===== src/rtl/mcc_pkg.sv =====
// Shared types and constants for the comparator capture block.
package mcc_pkg;

    typedef enum logic [1:0] {
        EDGE_RISE = 2'b00,
        EDGE_FALL = 2'b01,
        EDGE_BOTH = 2'b10,
        EDGE_NONE = 2'b11
    } edge_mode_t;

    typedef enum logic [1:0] {
        CH_IDLE  = 2'b00,
        CH_ARMED = 2'b01,
        CH_DONE  = 2'b10
    } ch_state_t;

    localparam logic [15:0] LED_TEST_PATTERN = 16'h5555;

    // True when a filtered-level change is of the kind selected by mode.
    function automatic logic edge_qualifies(input edge_mode_t mode,
                                            input logic       rise,
                                            input logic       fall);
        logic q;
        case (mode)
            EDGE_RISE: q = rise;
            EDGE_FALL: q = fall;
            EDGE_BOTH: q = rise | fall;
            default:   q = 1'b0;
        endcase
        return q;
    endfunction

endpackage


===== src/rtl/comp_chan_filter.sv =====
// One comparator channel: synchroniser chain, consecutive-sample
// filter and edge detector. rise/fall are registered one-cycle pulses
// issued on the cycle the filtered level changes.
module comp_chan_filter #(
    parameter int SYNC_STAGES = 2,
    parameter int FILT_LEN    = 4
) (
    input  logic clk,
    input  logic reset,
    input  logic comp_raw,
    output logic rise,
    output logic fall
);

    localparam int             CW     = (FILT_LEN > 1) ? $clog2(FILT_LEN) : 1;
    localparam logic [CW-1:0]  RELOAD = CW'(FILT_LEN - 1);

    logic [SYNC_STAGES-1:0] sync_q;
    logic                   sync_s;
    logic                   level_q;
    logic [CW-1:0]          cnt_q;
    logic                   rise_q;
    logic                   fall_q;

    assign sync_s = sync_q[SYNC_STAGES-1];
    assign rise   = rise_q;
    assign fall   = fall_q;

    // Synchroniser chain for the asynchronous comparator output.
    always_ff @(posedge clk or posedge reset) begin
        if (reset) begin
            sync_q <= '0;
        end else begin
            sync_q <= {sync_q[SYNC_STAGES-2:0], comp_raw};
        end
    end

    // Down-counter of remaining differing samples; any sample equal to the
    // current level restarts the run, so only FILT_LEN consecutive
    // differing samples move the level. The counter sits at its reload
    // value whenever no run is in progress, including out of reset.
    always_ff @(posedge clk or posedge reset) begin
        if (reset) begin
            level_q <= 1'b0;
            cnt_q   <= RELOAD;
            rise_q  <= 1'b0;
            fall_q  <= 1'b0;
        end else begin
            rise_q <= 1'b0;
            fall_q <= 1'b0;
            if (sync_s == level_q) begin
                cnt_q <= RELOAD;
            end else if (cnt_q == '0) begin
                level_q <= sync_s;
                cnt_q   <= RELOAD;
                rise_q  <= sync_s;
                fall_q  <= ~sync_s;
            end else begin
                cnt_q <= cnt_q - 1'b1;
            end
        end
    end

endmodule


===== src/rtl/mc_comparator_capture.sv =====
// Multi-channel comparator capture: each channel records the PWM count at
// its first qualified comparator edge in a PWM period.
//
// state    | meaning
// ---------+-------------------------------------------------------------
// CH_IDLE  | after reset; no capture until the next period_start
// CH_ARMED | waiting for a qualified edge in the current period
// CH_DONE  | captured this period; further edges ignored until period_start
module mc_comparator_capture #(
    parameter int N_CH        = 4,
    parameter int CNT_W       = 8,
    parameter int SYNC_STAGES = 2,
    parameter int FILT_LEN    = 4
) (
    input  logic             clk,
    input  logic             reset,
    input  logic [N_CH-1:0]  comp_in,
    input  logic [CNT_W-1:0] pwm_count,
    input  logic             period_start,
    input  logic [1:0]       edge_mode,
    input  logic [2:0]       rd_ch,
    input  logic             rd_ack,
    input  logic             test_force,
    output logic [N_CH-1:0]  capture_en,
    output logic [CNT_W-1:0] sample,
    output logic             sample_valid,
    output logic [N_CH-1:0]  overrun,
    output logic [15:0]      led
);

    import mcc_pkg::*;

    edge_mode_t       mode;
    logic [CNT_W-1:0] result_arr [N_CH];
    logic [N_CH-1:0]  valid_vec;

    assign mode = edge_mode_t'(edge_mode);

    for (genvar g = 0; g < N_CH; g++) begin : g_ch
        ch_state_t        state_q;
        ch_state_t        state_d;
        logic             ch_rise;
        logic             ch_fall;
        logic             qual;
        logic             ack_hit;
        logic             cap_d;
        logic             cap_q;
        logic             valid_q;
        logic             overrun_q;
        logic [CNT_W-1:0] result_q;

        comp_chan_filter #(
            .SYNC_STAGES (SYNC_STAGES),
            .FILT_LEN    (FILT_LEN)
        ) u_filt (
            .clk      (clk),
            .reset    (reset),
            .comp_raw (comp_in[g]),
            .rise     (ch_rise),
            .fall     (ch_fall)
        );

        assign qual          = edge_qualifies(mode, ch_rise, ch_fall);
        assign ack_hit       = rd_ack && (rd_ch == 3'(g));
        assign capture_en[g] = cap_q;
        assign overrun[g]    = overrun_q;
        assign valid_vec[g]  = valid_q;
        assign result_arr[g] = result_q;

        // Channel state register.
        always_ff @(posedge clk or posedge reset) begin
            if (reset) begin
                state_q <= CH_IDLE;
            end else begin
                state_q <= state_d;
            end
        end

        // Next state; period_start always re-arms and masks a coincident edge.
        always_comb begin
            state_d = state_q;
            cap_d   = 1'b0;
            case (state_q)
                CH_IDLE: begin
                    if (period_start) state_d = CH_ARMED;
                end
                CH_ARMED: begin
                    if (period_start) begin
                        state_d = CH_ARMED;
                    end else if (qual) begin
                        state_d = CH_DONE;
                        cap_d   = 1'b1;
                    end
                end
                CH_DONE: begin
                    if (period_start) state_d = CH_ARMED;
                end
                default: state_d = CH_IDLE;
            endcase
        end

        // Capture result and flags; a capture wins over a coincident ack
        // but the ack still suppresses the overrun it would have caused.
        always_ff @(posedge clk or posedge reset) begin
            if (reset) begin
                cap_q     <= 1'b0;
                result_q  <= '0;
                valid_q   <= 1'b0;
                overrun_q <= 1'b0;
            end else begin
                cap_q <= cap_d;
                if (cap_d) begin
                    result_q  <= pwm_count;
                    valid_q   <= 1'b1;
                    overrun_q <= ack_hit ? 1'b0 : (overrun_q | valid_q);
                end else if (ack_hit) begin
                    valid_q   <= 1'b0;
                    overrun_q <= 1'b0;
                end
            end
        end
    end

    // Readout mux; an out-of-range rd_ch matches no channel and reads zero.
    always_comb begin
        sample       = '0;
        sample_valid = 1'b0;
        for (int i = 0; i < N_CH; i++) begin
            if (rd_ch == 3'(i)) begin
                sample       = result_arr[i];
                sample_valid = valid_vec[i];
            end
        end
    end

    // Registered display of the selected sample or the test pattern.
    always_ff @(posedge clk or posedge reset) begin
        if (reset) begin
            led <= '0;
        end else begin
            led <= test_force ? LED_TEST_PATTERN : 16'(sample);
        end
    end

endmodule


===== config.mk =====
export PLATFORM = ihp-sg13g2
export DESIGN_NAME = mc_comparator_capture
export DESIGN_NICKNAME = d
export VERILOG_FILES = /design/src/rtl/mcc_pkg.sv /design/src/rtl/comp_chan_filter.sv /design/src/rtl/mc_comparator_capture.sv
export SDC_FILE = /design/constraint.sdc
export NUM_CORES = 1
export LEC_CHECK = 0
export ABC_AREA = 1
export BUFFER_PORTS_ARGS = -buffer_cell sg13g2_buf_2
export CAP_MARGIN = 10
export CORE_UTILIZATION = 51
export DETAILED_ROUTE_END_ITERATION = 7
export GPL_ROUTABILITY_DRIVEN = 1
export GPL_TIMING_DRIVEN = 1
export PLACE_DENSITY = 0.78
export SYNTH_ARGS = -nofsm -noshare
export SYNTH_HDL_FRONTEND = slang
export SYNTH_SLANG_ARGS = --single-unit

===== constraint.sdc =====
create_clock -name clk -period 1.8 [get_ports clk]
set_input_delay 0.18 -clock clk [delete_from_list [all_inputs] [get_ports clk]]
set_output_delay 0.18 -clock clk [all_outputs]
set_load 0.02 [all_outputs]

# Word-level counts from Yosys, hierarchy flattened
# Cells that the tools add are included.
# Widths: inputs -> output; s select.
[totals]
reg_bits = 95
latchBits = 0
mem_bits_rw = 0
rom_bits = 0
memories = 0
[op_classes]
addsub = 4
mul = 0
div = 0
order_cmp = 0
n_eq_ne = 25
n_shift = 0
n_mux = 78
n_bitwise = 16
n_reduce_logical = 30
[op_table]
columns = ["op", "n"]
rows = [
  ["$mux 1", 48],
  ["$mux 2", 17],
  ["$mux 8", 4],
  ["$logic_not 2->1", 9],
  ["$pmux 2 s2", 4],
  ["$reduce_and 2->1", 8],
  ["$mux 15", 1],
  ["$ne 3x3->1 const B", 4],
  ["$pmux 1 s3", 4],
  ["$eq 2x1->1 const B", 5],
  ["$eq 2x2->1 const B", 5],
  ["$ne 2x1->1 const B", 4],
  ["$not 1->1", 8],
  ["$or 1x1->1", 8],
  ["$reduce_bool 2->1", 4],
  ["$reduce_or 2->1", 4],
  ["$sub 2x1->2 const B", 4],
  ["$eq 3x2->1 const B", 2],
  ["$eq 1x1->1", 4],
  ["$logic_and 1x1->1", 4],
  ["$eq 3x1->1 const B", 1],
  ["$logic_not 3->1", 1],
]

# Depth between registers and ports, before layout
# Gate-level depths: netlist of the first run.
[logic_depth]
ltp_word = 6
mapped_depth = 8

# Cells and area by module
# Synthesis of the first run repeated with hierarchy kept, for this count alone.
[unflattened]
hier_cells = 431
hier_area_um2 = 7362.8
[by_module_without_submodules]
columns = ["module", "instances", "cells_each", "area_per_inst_um2", "seq_area_each_um2"]
rows = [
  ["mc_comparator_capture", 1, 351, 5562.9, 2988.3],
  ["comp_chan_filter", 4, 20, 450.0, 342.9],
]

# Worst setup path before layout of the first run
# No wires, ideal clock.
[synth_timing]
path_kind = "input -> register"
start = "in period_start"
end = "reg g_ch[2].result_q[0]"
setup_ps = 118
t_arrival_ps = 732
t_required_ps = 1682
path_slack_ps = 950
cell_stages = 6
path_cell_list = "buf_16 -> nor3_2 -> nand2_2 -> buf_8 -> nand2_2 -> nand2_2"
[synth_via]
elab_chain_cells = 2
[synth_lines]
columns = ["item", "line_no", "text"]
rows = [
  ["start, declared", "mc_comparator_capture.sv:19", "input logic period_start,"],
  ["$mux 1", "mc_comparator_capture.sv:88", "if (period_start) begin"],
  ["$mux 1", "mc_comparator_capture.sv:83", "case (state_q)"],
  ["end signal, assigned", "mc_comparator_capture.sv:113", "result_q <= pwm_count;"],
  ["end, declared", "mc_comparator_capture.sv:50", "logic [CNT_W-1:0] result_q;"],
]
# Every way passes these cells.
# A chain may end at the register's enable or synchronous reset.

# Worst setup path in the final report of the first run
[layout_timing]
start = "in rd_ch[1]"
end = "out sample[7]"
[layout_via]
elab_chain_cells = 5
[layout_lines]
columns = ["item", "line_no", "text"]
rows = [
  ["start, declared", "mc_comparator_capture.sv:21", "input logic [2:0] rd_ch,"],
  ["$logic_not 3->1", "mc_comparator_capture.sv:129", "if (rd_ch == 3'(i)) begin"],
  ["$mux 8 (3 in a row)", "mc_comparator_capture.sv:129", ""],
  ["$mux 8 *", "mc_comparator_capture.sv:129", ""],
  ["end, declared", "mc_comparator_capture.sv:25", "output logic [CNT_W-1:0] sample,"],
]
# Mark *: on every way between the ends. The rest lies on a longest branch, timed or not.

==> key figures, run 1 <==
Outcome
  – Status: finished with violations
  – Failing checks: fanout limit

Timing
  – Final setup violating endpoints: 0
  – Least-Margin Pin Slew: 457 ps
  – FMAX: 707 MHz
  – Slew HR: 81.8%
  – Final hold violations: 0
  – Min Hold Slack: 56.6 ps
  – Max-slew violation count: 0
  – RSZ-0062 raised after global routing: no
  – Post-Route Skew: 2.75 ps
  – Pins over their fanout limit: 1
  – Fin Setup TNS: 0 ps
  – Fin crit share: 78.6%
  – Fin crit period: 1410 ps

Worst setup path
  – Setup crit start kind: primary input
  – CP Class: primary input to output pin
  – WP data required: 1620 ps
  – Worst setup startpoint: rd_ch[1]
  – Critical-path maximum fanout: 7
  – CP Capture Type: output pin
  – R2r startpoint: g_ch[1].state_q[0]
  – Critical Path AT: 1230 ps

Synth
  – Compound-Gate Fraction of Synth Area: 3.87%
  – Post-Synthesis Cell Area: 0.00731 mm2
  – Sequential element share of the synthesized area: 59.6%
  – Mux contribution to synthesized area: 0%
  – Xor and xnor area share after synthesis: 0.794%
  – Mean area per synthesized cell: 17.2 um2
  – Netlist cell types: 21
  – Post-synthesis cell count: 424
  – Synth warn: 1
  – Largest family of logic cells by synthesized area: simple AND/OR/NAND/NOR gates
  – Synth top area cells: dfrbpq_1 60%, nand2_2 9.7%, nand3_1 6.2%
  – Synthesized flop and latch total: 89
  – Synth top area share: 59.6%
  – Cell taking the most area after synthesis: dfrbpq_1
  – Simple-Gate Fraction of Synth Area: 27.9%

Finish
  – Final Util: 59.1%
  – # fillers: 729
  – Commonest non-fill, non-tap cell in the layout: dfrbpq_1
  – Syn-to-layout area delta: 12.8%
  – Share of layout cells above drive strength 1: 27.1%
  – Most frequent cells in the layout: 89 x dfrbpq_1, 65 x nand2_2, 59 x inv_1, 57 x nand2_1
  – Antenna diodes: 0
  – Reg area: 0.00436 mm2
  – Area occupied by multi-input gates: 0.00238 mm2
  – Nets: 530

Die
  – Die area: 0.0239 mm2
  – Die Width: 155 um
  – Die Y: 155 um
  – Core Rows: 31
  – Initial Utilization: 52.4%
  – Well Taps: 0
  – Core ar.: 0.0139 mm2
  – I/O pin cnt: 55

CTS
  – CTS tree: done
  – Latest clock arrival within the worst-skew pair: 330 ps
  – TritonCTS buffer count: 17
  – Htree depth: 4
  – Setup bufs post-CTS: 0
  – Clk sink count: 89
  – Root buffer cell: buf_4
  – Clk buf depth: 2
  – Clock slew at reported path FFs: 30 ps
  – Post-CTS Resized: 0

GRT
  – Initial antenna violation count: 0
  – GRT Util Overall: 7.40%
  – Vias in the first global route: 3065
  – Gr ovfl total: 0
  – Largest net degree at the start of global routing: 17
  – First-pass GRT wire length: 19.9 mm

Pwr
  – Peak supply drop: 11.8 mV
  – Lkg Pwr: 406 nW
  – Pwr Density: 690 mW/mm2
  – Total Power: 5.69 mW

Min path
  – Min-delay src: pwm_count[3]
  – Hold Path Class: primary input to register

Routing
  – Routed vias/inst: 5.83
  – Drt drc: 0
  – Final WL: 12.4 mm
  – ANT nets after route: 0
  – DR vias: 2989
  – Per-cell routed wire length: 24.1 um
  – DRT iter0 DRCs: 157
  – TritonRoute pass-1 iters: 4

Flow run
  – MaxCap Viol Count: 0

Placed design
  – DP HPWL: 9.59 mm
  – GPL Wtd Cong: 0.461
  – Port buffer count: 50
-- metrics by stage --
stage	setup slack (ps)	cell area [um2]	cells
2_1_floorplan	636	7330	427
3_3_place_gp	491	7730	484
3_5_place_dp	411	7730	484
4_1_cts	406	8240	513
5_1_grt	299	8240	513
6_report	385	8240	513
-- synthesized netlist by cell type, drive strengths merged --
cell type	number
a21oi	10
a22oi	1
buf	22
dfrbpq	89
inv	54
nand2	122
nand2b	8
nand3	50
nand4	4
nor2	23
nor2b	2
nor3	14
o21ai	20
tielo	1
xnor2	4
-- registers in the layout (all words and copies together) (netlist names), 8 cells and up --
signal              flops
g_ch.u_filt.cnt_q       8
g_ch.result_q          32
led                     9
g_ch.state_q            8
g_ch.u_filt.sync_q      8
-- where the power goes --
group / internal, mW / total (mW) / switching (mW)
sequential: 3.47 / 3.70 / 0.235
combinational: 0.358 / 0.824 / 0.466
clock: 0.681 / 1.16 / 0.482
total: 4.50 / 5.69 / 1.18
-- kinds of logic after synthesis --
kind of cell	Yosys count
compound gates	31
buf+inv	76
flops	89
other cells	1
simple gates	223
xor+xnor	4
-- area by class of cell --
type / instances / share of cell area, %
timing repair buffer: 84 / 9.05
multi-input combinational: 258 / 28.9
clock buffer: 17 / 4.75
tie: 4 / 0.352
clock inverter: 7 / 0.462
inverter: 54 / 3.61
sequential: 89 / 52.9
-- layer usage --
layer	wire, um	vias up	global-route usage (%)
Metal5	0	-	0
Metal4	581	0	0
Metal3	5330	84	11.3
Metal2	6440	1338	19.1
Metal1	-	1567	-
-- repair_timing --
action / CTS / global route
endpoints found under the hold margin: 7 / 0
endpoints found under the setup margin: 0 / 0
hold buffers: 5 / 0
-- worst max-delay path: stages --
cell	delay [ps]
buf_2	80
inv_1	40
nor3_1	360
buf_1	230
nand2_1	70
o21ai_1	50
nor2_1	90
inv_1	40
buf_2	100
-- final timing paths --
| check | to | slack, ps | depth (start not counted) |
|---|---|---|---|
| max | sample[7] | 390 | 9 |
| max in group asynchronous | g_ch[2].valid_q | 1190 | 4 |
| min in group asynchronous | g_ch[0].overrun_q | 130 | 2 |
| max reg2reg | g_ch[1].result_q[2] | 730 | 6 |
| min reg2reg | g_ch[3].u_filt.sync_q[1] | 190 | 0 |
| min | g_ch[3].result_q[3] | 60 | 3 |
Power figures use the tool's default switching activity.
==> run 2, diff against run 1 <==
--- a/config.mk
+++ b/config.mk
@@ -8,11 +8,11 @@
 export ABC_AREA = 1
 export BUFFER_PORTS_ARGS = -buffer_cell sg13g2_buf_2
 export CAP_MARGIN = 10
-export CORE_UTILIZATION = 51
+export CORE_UTILIZATION = 57
 export DETAILED_ROUTE_END_ITERATION = 7
 export GPL_ROUTABILITY_DRIVEN = 1
 export GPL_TIMING_DRIVEN = 1
-export PLACE_DENSITY = 0.78
+export PLACE_DENSITY = 0.82
 export SYNTH_ARGS = -nofsm -noshare
 export SYNTH_HDL_FRONTEND = slang
 export SYNTH_SLANG_ARGS = --single-unit
==> constraint.sdc (replaced) <==
create_clock -name clk -period 1.4 [get_ports clk]
set_input_delay 0.14 -clock clk [delete_from_list [all_inputs] [get_ports clk]]
set_output_delay 0.14 -clock clk [all_outputs]
set_load 0.02 [all_outputs]
==> key figures, run 2 (synthesis gave the netlist of run 1 again) <==
Worst setup path
  – FF-to-FF path depth: 6
  – Critical Path AT: 1290 ps
  – Reg2reg end: g_ch[0].result_q[0]
  – Setup crit start kind: register
  – R2r startpoint: g_ch[0].state_q[0]
  – CP Capture Type: register
  – Max incr delay on CP: 230 ps
  – WP data required: 1620 ps
  – Worst path cell trace: inv_1 > nor3_2 > nand2_2 > buf_2 > nand2_2 > nand2_2
  – CP Class: register to register
  – Worst path slowest cell: nand2_2
  – R2R setup slack: 340 ps
  – Most numerous cell on the critical path: nand2_2
  – Critical-path maximum fanout: 7

Outcome
  – Status: finished with violations
  – Failing checks: fanout limit

Finish
  – Nets: 535
  – Top reg by flops: g_ch.result_q
  – Syn-to-layout area delta: 13.8%
  – Max FFs per register: 32
  – Most frequent cells in the layout: 89 x dfrbpq_1, 65 x nand2_2, 59 x inv_1, 58 x buf_2, 57 x nand2_1
  – # fillers: 590
  – Biggest regs: g_ch.result_q (32), led (9)
  – Commonest non-fill, non-tap cell in the layout: dfrbpq_1
  – Reg area: 0.00436 mm2
  – Area occupied by multi-input gates: 0.00238 mm2
  – Post-route insts no fill: 518
  – Final Util: 67.3%
  – Share of layout cells above drive strength 1: 28.6%
  – Antenna diodes: 0

GRT
  – Initial antenna violation count: 0
  – Vias in the first global route: 3098
  – Largest net degree at the start of global routing: 17
  – GRT Util Overall: 8.09%
  – Gr ovfl total: 0
  – First-pass GRT wire length: 20.0 mm

Routing
  – Drt drc: 0
  – Routed vias/inst: 5.77
  – DR vias: 2988
  – Per-cell routed wire length: 23.5 um
  – DRT iter0 DRCs: 178
  – ANT nets after route: 0
  – Metal4 wire len: 587 um
  – Wl on Metal2: 6.38 mm
  – Final WL: 12.2 mm
  – WL Metal3: 5.17 mm
  – TritonRoute pass-1 iters: 4

Die
  – Die Y: 148 um
  – Initial Utilization: 59.1%
  – Well Taps: 0
  – I/O pin cnt: 55
  – Die Width: 148 um
  – Core ar.: 0.0124 mm2
  – Core Rows: 29
  – Die area: 0.0220 mm2

CTS
  – Root buffer cell: buf_4
  – Latest clock arrival within the worst-skew pair: 330 ps
  – TritonCTS buffer count: 17
  – Post-CTS Resized: 0
  – Clk buf depth: 2
  – Setup bufs post-CTS: 0
  – Clock slew at reported path FFs: 30 ps
  – Clk sink count: 89
  – CTS tree: done
  – Htree depth: 4

Timing
  – FMAX: 939 MHz
  – Slew HR: 90.0%
  – Final hold violations: 0
  – RSZ-0062 raised after global routing: no
  – Fin Setup TNS: 0 ps
  – Pins over their fanout limit: 1
  – Fin crit share: 76.0%
  – Post-Route Skew: 1.97 ps
  – Max-slew violation count: 0
  – Least-Margin Pin Slew: 250 ps
  – Fin crit period: 1060 ps
  – Setup ws final: 336 ps
  – Final setup violating endpoints: 0

Min path
  – Min-delay src: pwm_count[6]
  – WHS Endpoint: g_ch[1].result_q[6]
  – Hold Path Class: primary input to register
  – Hold Path Stages: 3

Flow run
  – MaxCap Viol Count: 0

Pwr
  – Lkg Pwr: 307 nW
  – Total Power: 7.33 mW
  – Pwr Density: 881 mW/mm2
  – Peak supply drop: 24.0 mV

Placed design
  – Inst Count DP: 488
  – Setup WS pre-CTS: 332 ps
  – GPL Wtd Cong: 0.470
  – DP HPWL: 9.54 mm
  – Port buffer count: 50
==> run 2: repair_timing <==
action | 4_1_cts | 5_1_grt
hold endpoints to repair | 9 | 1
hold buffers | 5 | 1
setup endpoints to repair | 0 | 0
==> run 2: worst max path at each step <==
stage                        startpoint                   to  cells after the start
finish               g_ch[0].state_q[0]  g_ch[0].result_q[0]                      6
CTS                 g_ch[1].result_q[5]            sample[5]                      5
floorplan                         reset        g_ch[0].cap_q                      1
global route        g_ch[1].result_q[5]            sample[5]                      5
detailed placement         period_start  g_ch[0].result_q[0]                      6
global placement           period_start  g_ch[0].result_q[3]                      6
==> run 2: worst max-delay path, delay by kind of cell (launching register included) <==
kind / cells / cell delay [ps]
buf+inv: 2 / 230
flops: 1 / 210
simple gates: 4 / 510
==> run 2: final cells by class <==
type / count / share of cell area (%)
inverter: 54 / 3.58
clock inverter: 7 / 0.458
timing repair buffer: 89 / 9.88
sequential: 89 / 52.4
multi-input combinational: 258 / 28.6
tie: 4 / 0.349
clock buffer: 17 / 4.71
==> run 2: stage by stage <==
step	area [um2]	hold WS, ps
after floorplan	7330	172
final	8320	12.2
after detailed placement	7790	187
after global routing	8320	4.77
after global placement	7790	185
after CTS	8300	3.25
==> run 2: per-layer routing <==
metal   GRT usage [%]  part of all wire [%]
Metal5              0                  0.16
Metal4              0                   4.8
Metal2           21.5                    52
Metal3           12.0                    43
==> run 2: power breakdown <==
part | total (mW) | switching (mW) | internal [mW]
clock network | 1.49 | 0.618 | 0.876
logic | 1.07 | 0.602 | 0.468
registers | 4.76 | 0.307 | 4.46
total | 7.33 | 1.53 | 5.80
